<file path="src/rtl/bsearch_pkg.sv">
// Shared types for the binary-search engine: FSM state encoding.
package bsearch_pkg;

  typedef enum logic [2:0] {
    IDLE,
    CALC,
    WAIT,
    COMPARE,
    DONE
  } state_t;

endpackage

</file>
<file path="src/rtl/bsearch_dp.sv">
// Binary-search datapath: captured target/order, low/high/mid pointers,
// read-latency wait counter, probe counter, comparators and result registers.
module bsearch_dp
  import bsearch_pkg::*;
#(
  parameter int DATA_W = 8,
  parameter int ADDR_W = 5,
  parameter int RD_LAT = 1
) (
  input  logic              clk,
  input  logic              reset,
  input  logic              init_i,
  input  logic              calc_i,
  input  logic              wait_i,
  input  logic              cmp_i,
  input  logic [DATA_W-1:0] target_i,
  input  logic              desc_i,
  input  logic [DATA_W-1:0] rd_data_i,
  output logic [ADDR_W-1:0] rd_addr_o,
  output logic              wait_done_o,
  output logic              eq_o,
  output logic              miss_o,
  output logic              found_o,
  output logic [ADDR_W-1:0] addr_o,
  output logic [ADDR_W:0]   probes_o
);

  localparam int PW = ADDR_W + 1;
  localparam int CW = $clog2(RD_LAT + 1);
  localparam logic [PW-1:0] TOP   = PW'((2 ** ADDR_W) - 1);
  localparam logic [CW-1:0] WLAST = CW'(RD_LAT - 1);

  logic [DATA_W-1:0] tgt_q;
  logic              desc_q;
  logic [PW-1:0]     low_q, low_d, high_q, high_d, mid_q, mid_d;
  logic [CW-1:0]     wcnt_q, wcnt_d;
  logic [PW-1:0]     probes_q, probes_d;
  logic              found_q, found_d;
  logic [ADDR_W-1:0] addr_q, addr_d;

  logic              gt;
  logic [PW-1:0]     low_up, high_dn;

  assign eq_o    = (rd_data_i == tgt_q);
  assign gt      = desc_q ? (tgt_q < rd_data_i) : (tgt_q > rd_data_i);
  assign low_up  = mid_q + 1'b1;
  assign high_dn = mid_q - 1'b1;

  // high only goes negative via mid == 0; checking that directly keeps the
  // pointer compares unsigned while low may still reach DEPTH.
  assign miss_o = !eq_o && (gt ? (low_up > high_q)
                               : ((mid_q == '0) || (low_q > high_dn)));

  assign wait_done_o = (wcnt_q == WLAST);

  always_comb begin
    low_d    = low_q;
    high_d   = high_q;
    mid_d    = mid_q;
    wcnt_d   = wcnt_q;
    probes_d = probes_q;
    found_d  = found_q;
    addr_d   = addr_q;
    if (init_i) begin
      low_d    = '0;
      high_d   = TOP;
      found_d  = 1'b0;
      addr_d   = '0;
      probes_d = '0;
    end
    if (calc_i) begin
      mid_d    = low_q + ((high_q - low_q) >> 1);
      probes_d = probes_q + 1'b1;
      wcnt_d   = '0;
    end
    if (wait_i && !wait_done_o) wcnt_d = wcnt_q + 1'b1;
    if (cmp_i) begin
      if (eq_o) begin
        found_d = 1'b1;
        addr_d  = mid_q[ADDR_W-1:0];
      end else if (gt) begin
        low_d = low_up;
      end else begin
        high_d = high_dn;
      end
    end
  end

  always_ff @(posedge clk) begin
    if (reset) begin
      low_q    <= '0;
      high_q   <= TOP;
      mid_q    <= '0;
      wcnt_q   <= '0;
      probes_q <= '0;
      found_q  <= 1'b0;
      addr_q   <= '0;
    end else begin
      low_q    <= low_d;
      high_q   <= high_d;
      mid_q    <= mid_d;
      wcnt_q   <= wcnt_d;
      probes_q <= probes_d;
      found_q  <= found_d;
      addr_q   <= addr_d;
    end
  end

  always_ff @(posedge clk) begin
    if (init_i) begin
      tgt_q  <= target_i;
      desc_q <= desc_i;
    end
  end

  assign rd_addr_o = mid_q[ADDR_W-1:0];
  assign found_o   = found_q;
  assign addr_o    = addr_q;
  assign probes_o  = probes_q;

endmodule

</file>
<file path="src/rtl/bsearch_engine.sv">
// Binary-search engine top: control FSM driving bsearch_dp against an
// external synchronous-read table RAM.
module bsearch_engine
  import bsearch_pkg::*;
#(
  parameter int DATA_W = 8,
  parameter int ADDR_W = 5,
  parameter int RD_LAT = 1
) (
  input  logic              clk,
  input  logic              reset,
  input  logic              start,
  input  logic [DATA_W-1:0] target,
  input  logic              descending,
  output logic [ADDR_W-1:0] rd_addr,
  input  logic [DATA_W-1:0] rd_data,
  output logic              busy,
  output logic              done,
  output logic              found,
  output logic [ADDR_W-1:0] addr,
  output logic [ADDR_W:0]   probes
);

  state_t state_q, state_d;
  logic   init, calc, wait_st, cmp;
  logic   wait_done, eq, miss;

  always_ff @(posedge clk) begin
    if (reset) state_q <= IDLE;
    else       state_q <= state_d;
  end

  always_comb begin
    state_d = state_q;
    case (state_q)
      IDLE:    if (start) state_d = CALC;
      CALC:    state_d = WAIT;
      WAIT:    if (wait_done) state_d = COMPARE;
      COMPARE: state_d = (eq || miss) ? DONE : CALC;
      DONE:    state_d = IDLE;
      default: state_d = IDLE;
    endcase
  end

  always_comb begin
    busy    = (state_q != IDLE);
    done    = (state_q == DONE);
    init    = (state_q == IDLE) && start;
    calc    = (state_q == CALC);
    wait_st = (state_q == WAIT);
    cmp     = (state_q == COMPARE);
  end

  bsearch_dp #(
    .DATA_W(DATA_W),
    .ADDR_W(ADDR_W),
    .RD_LAT(RD_LAT)
  ) u_dp (
    .clk        (clk),
    .reset      (reset),
    .init_i     (init),
    .calc_i     (calc),
    .wait_i     (wait_st),
    .cmp_i      (cmp),
    .target_i   (target),
    .desc_i     (descending),
    .rd_data_i  (rd_data),
    .rd_addr_o  (rd_addr),
    .wait_done_o(wait_done),
    .eq_o       (eq),
    .miss_o     (miss),
    .found_o    (found),
    .addr_o     (addr),
    .probes_o   (probes)
  );

endmodule
</file>
<file path="config.mk">
export PLATFORM = ihp-sg13g2
export DESIGN_NAME = bsearch_engine
export DESIGN_NICKNAME = d
export VERILOG_FILES = /design/src/rtl/bsearch_pkg.sv /design/src/rtl/bsearch_dp.sv /design/src/rtl/bsearch_engine.sv
export SDC_FILE = /design/constraint.sdc
export NUM_CORES = 1
export LEC_CHECK = 0
export ABC_AREA = 0
export BUFFER_PORTS_ARGS = -buffer_cell sg13g2_buf_1
export CAP_MARGIN = 20
export CORE_MARGIN = 20
export CORE_UTILIZATION = 37
export DETAILED_ROUTE_END_ITERATION = 6
export PLACE_DENSITY = 0.52
export SLEW_MARGIN = 20
export SYNTH_ARGS = -nofsm -noshare
export SYNTH_HDL_FRONTEND = slang
export SYNTH_SLANG_ARGS = --single-unit
export TNS_END_PERCENT = 10
</file>
<file path="constraint.sdc">
create_clock -name clk -period 1.6 [get_ports clk]
set_input_delay 0.08 -clock clk [delete_from_list [all_inputs] [get_ports clk]]
set_output_delay 0.08 -clock clk [all_outputs]
set_load 0.02 [all_outputs]
</file>
==> impl_metrics.yaml, run 1 <==
yosys:
  yosysMostFrequentCell: "nand2_1"
  synth_common_cells: "nand2_1, a21oi_1, dfrbpq_1"
  synth.top_cell.area_share: 0.351
  syn_inst: 433
  ys_seq_area_frac: 0.351
  synth_area_leaders: "dfrbpq_1, a21oi_1, o21ai_1"
  ys_ff_latch: 42
  synth_xor_area_frac: 0.0669
  ys_types: 34
  synth.avg_cell_area_um2: 13.5
  yosysTopAreaCell: "dfrbpq_1"
  synthFlopType: "dfrbpq_1"
  synth.area.mux_share: 0.0403
  synth-compound-area-share: 0.183
  synth_comb_area_leader: "simple AND/OR/NAND/NOR gates"
  synthesis.area_mm2: 0.00586
  synthSimpleGateAreaFrac: 0.275
  yosys_warnings: 1
sta:
  timing.hold.ws_ns: 0.0283
  maxSlewViolCount: 0
  fmax_mhz: 662
  fin_crit_ns: 1.51
  setup_viol: 0
  fin_ws_ns: 0.0900
  drv_fanout: 0
  hold_violations: 0
  grt_setup_unrepaired: "yes"
  finalClockSkew_ns: 0.00667
  slew_headroom: 0.892
  min_period_over_period: 0.944
  tightest_slew_ns: 0.271
  finalSetupTns_ns: 0
critical_path:
  path_cells: "buf_1, nor2b_1, a22oi_1, o21ai_1, a22oi_1, nand2_1, and4_1, nor4_2, a221oi_1"
  path_common_cell: "a22oi_1"
  cp_max_fo: 6
  cp_slowest_cell: "dfrbpq_1"
  endpoint: "u_dp.mid_q[5]"
  arrival_ns: 1.61
  path_depth: 9
  startpoint_type: "flip-flop"
  crit_path_max_incr_delay_ns: 0.25
  worst-path-buf-inv: 1
  reg2reg_depth: 9
  cp_top_family: "compound AO/OA/AOI/OAI gates"
  crit_start: "u_dp.high_q[0]"
  criticalPathCategory: "flip-flop to flip-flop"
  rrSetupSlack_ns: 0.09
  r2r-end: "u_dp.mid_q[5]"
  timing.rr.start: "u_dp.high_q[0]"
  worstSetupEndpointType: "flip-flop"
  critPathRequiredTime_ns: 1.70
placement:
  numPortBuffers: 38
  placed_cells: 524
  gp_congestion: 0.487
  placed_cell_area_mm2: 0.00646
  dp_hpwl_mm: 9.90
  dp_slack_ns: 0.0638
power:
  cellPowerDensity_mw_per_mm2: 553
  finalPower_mw: 3.73
  max-vdd-ir-drop_mv: 7.85
  p_leak_nw: 536
die:
  rows: 32
  dieWidth_um: 166
  die_area_mm2: 0.0275
  tap_cells: 0
  pin_count: 39
  die_h_um: 166
  initial_utilization: 0.387
  core_area_mm2: 0.0152
routing:
  avgViaCountPerCell: 5.72
  routed_wl_mm: 12.3
  route.detailed.drc: 0
  vias: 3117
  antenna_left: 0
  first_pass_iters: 4
  drt-initial-drc-count: 133
  wire_per_inst_um: 22.6
global_route:
  grt_usage: 0.0612
  first_global_vias: 3218
  grt_max_degree: 9
  gr-total-overflow: 0
  antenna_found_initial: 0
  grt_pass1_wl_mm: 19.9
clocking:
  cts_tree: "done"
  cts.path.max_buffers: 2
  cts.sinks: 42
  path_clk_slew_ns: 0.05
  clk_latency_ns: 0.24
  cts_root_buffer: "buf_4"
  cts_buffers: 9
  h-tree-depth: 3
final_layout:
  post-route-util: 0.445
  drive_above_1_share: 0.0514
  final_cell_area_mm2: 0.00674
  nNetsFinal: 561
  final_cells: 545
  areaGrowthSynthToFinish_pct: 15.1
  n_antenna_cell: 0
  n_fill_cell: 1010
min_path:
  hold_path_class: "primary input to flip-flop"
  min-delay-start: "target[2]"
flow_run:
  drv_cap: 0
status:
  status: "completed"
## layer usage
layer,global-route usage,vias up,share of wire,routed length [µm]
Metal1,-,1700,-,-
Metal2,0.153,1369,0.54,6630
Metal4,0,0,0.013,165
Metal5,0,-,0,0
Metal3,0.0984,48,0.45,5520
## registers in the layout, summed over array words and instances (netlist names)
register	cells
u_dp.mid_q	6
u_dp.probes_o	6
u_dp.low_q	6
state_q	3
u_dp.addr_o	5
u_dp.found_o	1
u_dp.desc_q	1
u_dp.tgt_q	8
u_dp.high_q	6
## cells by family (layout without fill, tap and decap cells)
kind of cell	Yosys count	after routing
other	1	42
AOI/OAI and AO/OA	108	108
DFF	42	42
buffers and inverters	63	134
muxes	13	13
xor gates and xnor gates	27	27
and+or+nand+nor	179	179
## worst min path at each step
stage | to | slack [ns] | depth (start not counted)
5_1_grt | u_dp.tgt_q[2] | 0.005 | 2
4_1_cts | u_dp.tgt_q[4] | 0.02 | 2
6_report | u_dp.tgt_q[2] | 0.03 | 2
2_1_floorplan | u_dp.desc_q | 0.18 | 2
3_5_place_dp | u_dp.tgt_q[3] | 0.24 | 3
3_3_place_gp | u_dp.tgt_q[7] | 0.24 | 3
## where the power goes
group | internal (mW) | switching, mW
clock | 0.218 | 0.258
sequential | 1.70 | 0.153
combinational | 0.604 | 0.795
total | 2.52 | 1.21
## timing repair
item	in CTS	in global routing
setup buffers	0	3
setup endpoints to repair	0	16
hold buffers	3	0
endpoints found under the hold margin	3	0
gates resized for setup	0	7
## cells in the final DEF (no fill, tap or decap), types with 3 or more instances in the layout
cell and count:
nand2_1 45, nor2b_1 16, nand4_1 11, buf_2 5
xor2_1 14, dfrbpq_1 42, buf_1 84, a22oi_1 8
nand2b_1 9, nor4_1 6, and2_1 9, mux2_1 13
a221oi_1 8, tiehi 42, nand3b_1 4, nor2_1 27
nor3_1 12, dlygate4sd3_1 3, o21ai_1 40, nor4_2 4
a21o_1 8, nand3_1 18, or2_1 4, buf_4 11
and3_1 6, a21oi_1 42, xnor2_1 13, inv_1 30
## layout make-up
type                    count  area, µm²  area share
clock inverters             6       32.7     0.00484
multi-input cells         327       3350       0.496
repair buffers             94        733       0.109
inverters                  25        138      0.0205
tie cells                  42        305      0.0452
clock buffers               9        131      0.0194
flip-flops and latches     42       2060       0.305
Power figures use the tool's default switching activity.
==> inputs of run 2 (changes only) <==
==> constraint.sdc (replaced) <==
create_clock -name clk -period 1.6 [get_ports clk]
set_input_delay 0.16 -clock clk [delete_from_list [all_inputs] [get_ports clk]]
set_output_delay 0.16 -clock clk [all_outputs]
set_load 0.02 [all_outputs]
==> run 2 against run 1 <==
Net effect: clock power down 1%; power increased by 0.83%; largest cell class unchanged; hold slack gained 0.050 ns; routed wire length is 1.7% higher; utilization decreased by 0.25 points; flip-flop and latch count unchanged; critical path depth unchanged; critical endpoint unchanged; combinational power is essentially flat; via count is 1.1% higher.
==> impl_metrics.yaml, run 2 (synthesis gave the netlist of run 1 again) <==
sta:
  fin_ws_ns: 0.0296
  min_period_over_period: 0.981
  setup_viol: 0
  hold_violations: 0
  fmax_mhz: 637
  tightest_slew_ns: 0.277
  finalSetupTns_ns: 0
  timing.hold.ws_ns: 0.0780
  slew_headroom: 0.890
  finalClockSkew_ns: 0.00384
  maxSlewViolCount: 0
  grt_setup_unrepaired: "yes"
  drv_fanout: 0
  fin_crit_ns: 1.57
routing:
  routed_wl_mm: 12.5
  route.metal3.wl_mm: 5.69
  antenna_left: 0
  route.detailed.drc: 0
  avgViaCountPerCell: 5.76
  vias: 3151
  metal4_length_um: 159
  metal2_length_mm: 6.67
  first_pass_iters: 4
  drt-initial-drc-count: 122
  wire_per_inst_um: 22.9
placement:
  gp_congestion: 0.482
  dp_slack_ns: 0.0394
  placed_cells: 529
  numPortBuffers: 38
  dp_hpwl_mm: 10.0
clocking:
  h-tree-depth: 3
  clk_latency_ns: 0.23
  path_clk_slew_ns: 0.04
  cts_root_buffer: "buf_4"
  cts_tree: "done"
  cts_buffers: 9
  postCtsHoldBufs: 0
  cts.path.max_buffers: 2
  cts.sinks: 42
critical_path:
  reg2reg_depth: 9
  critPathRequiredTime_ns: 1.69
  startpoint_type: "flip-flop"
  criticalPathCategory: "flip-flop to flip-flop"
  arrival_ns: 1.66
  r2r-end: "u_dp.mid_q[5]"
  crit_start: "u_dp.high_q[2]"
  cp_max_fo: 8
  rrSetupSlack_ns: 0.03
  worstSetupEndpointType: "flip-flop"
  endpoint: "u_dp.mid_q[5]"
  timing.rr.start: "u_dp.high_q[2]"
final_layout:
  areaGrowthSynthToFinish_pct: 14.4
  final_cell_mix: "buf_1, nand2_1, a21oi_1"
  largest_reg_flops: 8
  post-route-util: 0.442
  final_common_cell: "buf_1"
  final_cells: 547
  nNetsFinal: 563
  drive_above_1_share: 0.0512
  top_register: "u_dp.tgt_q"
  n_antenna_cell: 0
power:
  cellPowerDensity_mw_per_mm2: 560
  p_leak_nw: 538
  max-vdd-ir-drop_mv: 4.83
die:
  dieWidth_um: 166
  pin_count: 39
  die_area_mm2: 0.0275
  rows: 32
  tap_cells: 0
  initial_utilization: 0.387
  die_h_um: 166
  core_area_mm2: 0.0152
min_path:
  hold_path_class: "primary input to flip-flop"
  hold_path_depth: 3
global_route:
  grt_max_degree: 9
  antenna_found_initial: 0
  first_global_vias: 3173
  grt.metal4_usage: 0
  use_metal3: 0.102
  grt_pass1_wl_mm: 20.0
  grt_usage: 0.0623
  grt_busiest_layer: "Metal2"
  grt_util_metal2: 0.153
  gr-total-overflow: 0
flow_run:
  drv_cap: 0
status:
  status: "completed"
-- run 2: cell type report --
class / instances / area [µm²]
timing repair buffer: 96 / 709
clock buffer: 9 / 131
inverter: 25 / 138
multi-input combinational: 327 / 3330
tie: 42 / 305
clock inverter: 6 / 32.7
sequential: 42 / 2060
fill: 1013 / 8450
-- run 2: layer usage --
| metal | share of wire | vias to the layer above |
|---|---|---|
| Metal1 | - | 1703 |
| Metal3 | 0.45 | 38 |
| Metal4 | 0.013 | 0 |
| Metal5 | 0 | - |
| Metal2 | 0.53 | 1410 |
-- run 2: through the flow --
stage                     cell area, µm²  total power [mW]
after global routing                6700              4.02
after global placement              6490              3.24
final                               6700              3.76
after floorplan                     6160              2.91
after CTS                           6660              3.75
after detailed placement            6490              3.25
-- run 2: where the power goes --
group / switching (mW) / total, mW / internal [mW]
clock: 0.253 / 0.472 / 0.218
sequential: 0.156 / 1.86 / 1.70
combinational: 0.815 / 1.43 / 0.614
-- run 2: timing repair --
action                     CTS  global route
setup endpoints to repair    0            15
setup buffers                0             3
resized for setup            0             7
-- run 2: worst max-delay path, stage by stage (launching register included) --
cell,delay [ns]
dfrbpq_1,0.27
and2_1,0.12
a22oi_1,0.07
o21ai_1,0.20
nand4_1,0.17
nand4_1,0.08
buf_1,0.14
and4_1,0.19
nor4_2,0.05
a221oi_1,0.14
-- run 2: worst min path at each step --
stage | start | endpoint | slack [ns]
3_3_place_gp | u_dp.found_o | u_dp.found_o | 0.29
2_1_floorplan | descending | u_dp.desc_q | 0.26
3_5_place_dp | u_dp.found_o | u_dp.found_o | 0.30
4_1_cts | target[3] | u_dp.tgt_q[3] | 0.06
5_1_grt | target[3] | u_dp.tgt_q[3] | 0.06
6_report | target[3] | u_dp.tgt_q[3] | 0.08
==> inputs of run 3 (changes only) <==
Settings changed: CORE_MARGIN 20 to 18, SETUP_SLACK_MARGIN from default to 0.4.
==> run 3 against run 2 <==
Net effect: flip-flop and latch count unchanged; non-clock buffer count up 1; maximum frequency up 7.0%.
==> impl_metrics.yaml, run 3 (synthesis gave the netlist of run 1 again) <==
global_route:
  antenna_found_initial: 0
  first_global_vias: 3211
  grt_max_degree: 9
  grt_pass1_wl_mm: 20.2
  grt_usage: 0.0672
  gr-total-overflow: 0
final_layout:
  nNetsFinal: 564
  top_register: "u_dp.tgt_q"
  final_cell_area_mm2: 0.00683
  drive_above_1_share: 0.0912
  largest_reg_flops: 8
  areaGrowthSynthToFinish_pct: 16.6
  n_antenna_cell: 0
  final_cells: 548
  final_common_cell: "buf_1"
  final_cell_mix: "buf_1, nand2_1, tiehi"
  post-route-util: 0.437
clocking:
  cts_buffers: 9
  postCtsHoldBufs: 0
  cts.path.max_buffers: 2
  cts.sinks: 42
  cts_tree: "done"
  cts_root_buffer: "buf_4"
  clk_latency_ns: 0.23
  path_clk_slew_ns: 0.05
  h-tree-depth: 3
critical_path:
  critPathRequiredTime_ns: 1.72
  path_cells: "buf_4, inv_1, a221oi_1, a221oi_1, nor2_1, a22oi_1, o21ai_1, mux2_1, and3_1"
  criticalPathCategory: "flip-flop to flip-flop"
  cp_top_family: "compound AO/OA/AOI/OAI gates"
  startpoint_type: "flip-flop"
  worst-path-buf-inv: 2
  worstSetupEndpointType: "flip-flop"
  crit_path_max_incr_delay_ns: 0.24
  cp_max_fo: 8
  arrival_ns: 1.58
  path_common_cell: "a221oi_1"
  cp_slowest_cell: "dfrbpq_1"
power:
  p_leak_nw: 565
  cellPowerDensity_mw_per_mm2: 553
  combPwrFrac: 0.383
  max-vdd-ir-drop_mv: 5.73
  p_sw_frac: 0.326
  power.internal_mw: 2.55
  power_frac_seq: 0.492
  switchingPower_mw: 1.23
  clockPowerShare: 0.125
  finalPower_mw: 3.78
sta:
  setup_viol: 0
  hold_violations: 0
  tightest_slew_ns: 0.247
  maxSlewViolCount: 0
  min_period_over_period: 0.918
  drv_fanout: 0
  fin_crit_ns: 1.47
  finalClockSkew_ns: 0.00848
  grt_setup_unrepaired: "yes"
  slew_headroom: 0.902
  finalSetupTns_ns: 0
  fmax_mhz: 681
die:
  die_h_um: 162
  rows: 33
  pin_count: 39
  tap_cells: 0
  die_area_mm2: 0.0262
  core_area_mm2: 0.0156
  dieWidth_um: 162
  initial_utilization: 0.375
routing:
  wire_per_inst_um: 23.1
  drt-initial-drc-count: 198
  route.detailed.drc: 0
  avgViaCountPerCell: 5.89
  routed_wl_mm: 12.7
  vias: 3226
  antenna_left: 0
  first_pass_iters: 4
placement:
  dp_hpwl_mm: 9.84
  placed_cell_area_mm2: 0.00642
  placed_cells: 514
  gp_congestion: 0.485
  numPortBuffers: 38
flow_run:
  drv_cap: 0
min_path:
  hold_path_class: "primary input to flip-flop"
status:
  status: "completed"
==> run 3: cell types whose count changed in the layout (fill, tap and decap cells not counted), moves of 2 or more <==
cell,delta
buf_1,-9
buf_4,+6
a21oi_1,-4
a21oi_2,+4
buf_2,+3
dfrbpq_1,-2
dfrbpq_2,+2
==> run 3: routing by layer <==
layer   track usage  wire, µm  vias up
Metal4            0       600        0
Metal5            0         0        -
Metal1            -         -     1710
Metal2        0.171      6540     1425
Metal3        0.106      5520       91
==> run 3: worst min-delay path, delay by kind of cell <==
family / cells / cell delay (ns)
compound gates: 1 / 0.03
buf+inv: 1 / 0.05
simple gates: 1 / 0.03
==> run 3: path summary, 6_finish.rpt <==
kind	startpoint	to	slack, ns	cells after the start
setup reg to reg	u_dp.low_q[2]	state_q[2]	0.13	9
hold reg to reg	u_dp.found_o	u_dp.found_o	0.30	2
hold / removal	descending	u_dp.desc_q	0.08	3
setup / recovery	u_dp.low_q[2]	state_q[2]	0.13	9
==> run 3: cell type report <==
class | count | area [µm²]
timing repair buffer | 97 | 782
clock inverter | 6 | 32.7
clock buffer | 9 | 131
inverter | 25 | 138
multi-input combinational | 327 | 3380
fill | 1019 | 8790
tie | 42 | 305
sequential | 42 | 2070
==> run 3: per-stage QoR <==
stage / setup WS (ns) / hold WS, ns
after floorplan: 0.275 / 0.256
after global placement: 0.0811 / 0.289
after detailed placement: 0.0417 / 0.295
after CTS: 0.153 / 0.0622
after global routing: 0.0256 / 0.0606
final: 0.132 / 0.0776
==> run 3: what timing repair did <==
| item | 4_1_cts | 5_1_grt |
|---|---|---|
| pin swaps | 15 | 16 |
| setup buffers | 12 | 7 |
| setup endpoints to repair | 35 | 39 |
| resized for setup | 16 | 7 |
==> run 3: power by group through the flow <==
stage / Combinational (mW) / Clock (mW) / Sequential [mW]
after floorplan: 1.12 / 0 / 1.79
after CTS: 1.44 / 0.502 / 1.86
after global routing: 1.62 / 0.554 / 1.88
after global placement: 1.34 / 0 / 1.87
final: 1.45 / 0.473 / 1.86
after detailed placement: 1.36 / 0 / 1.88
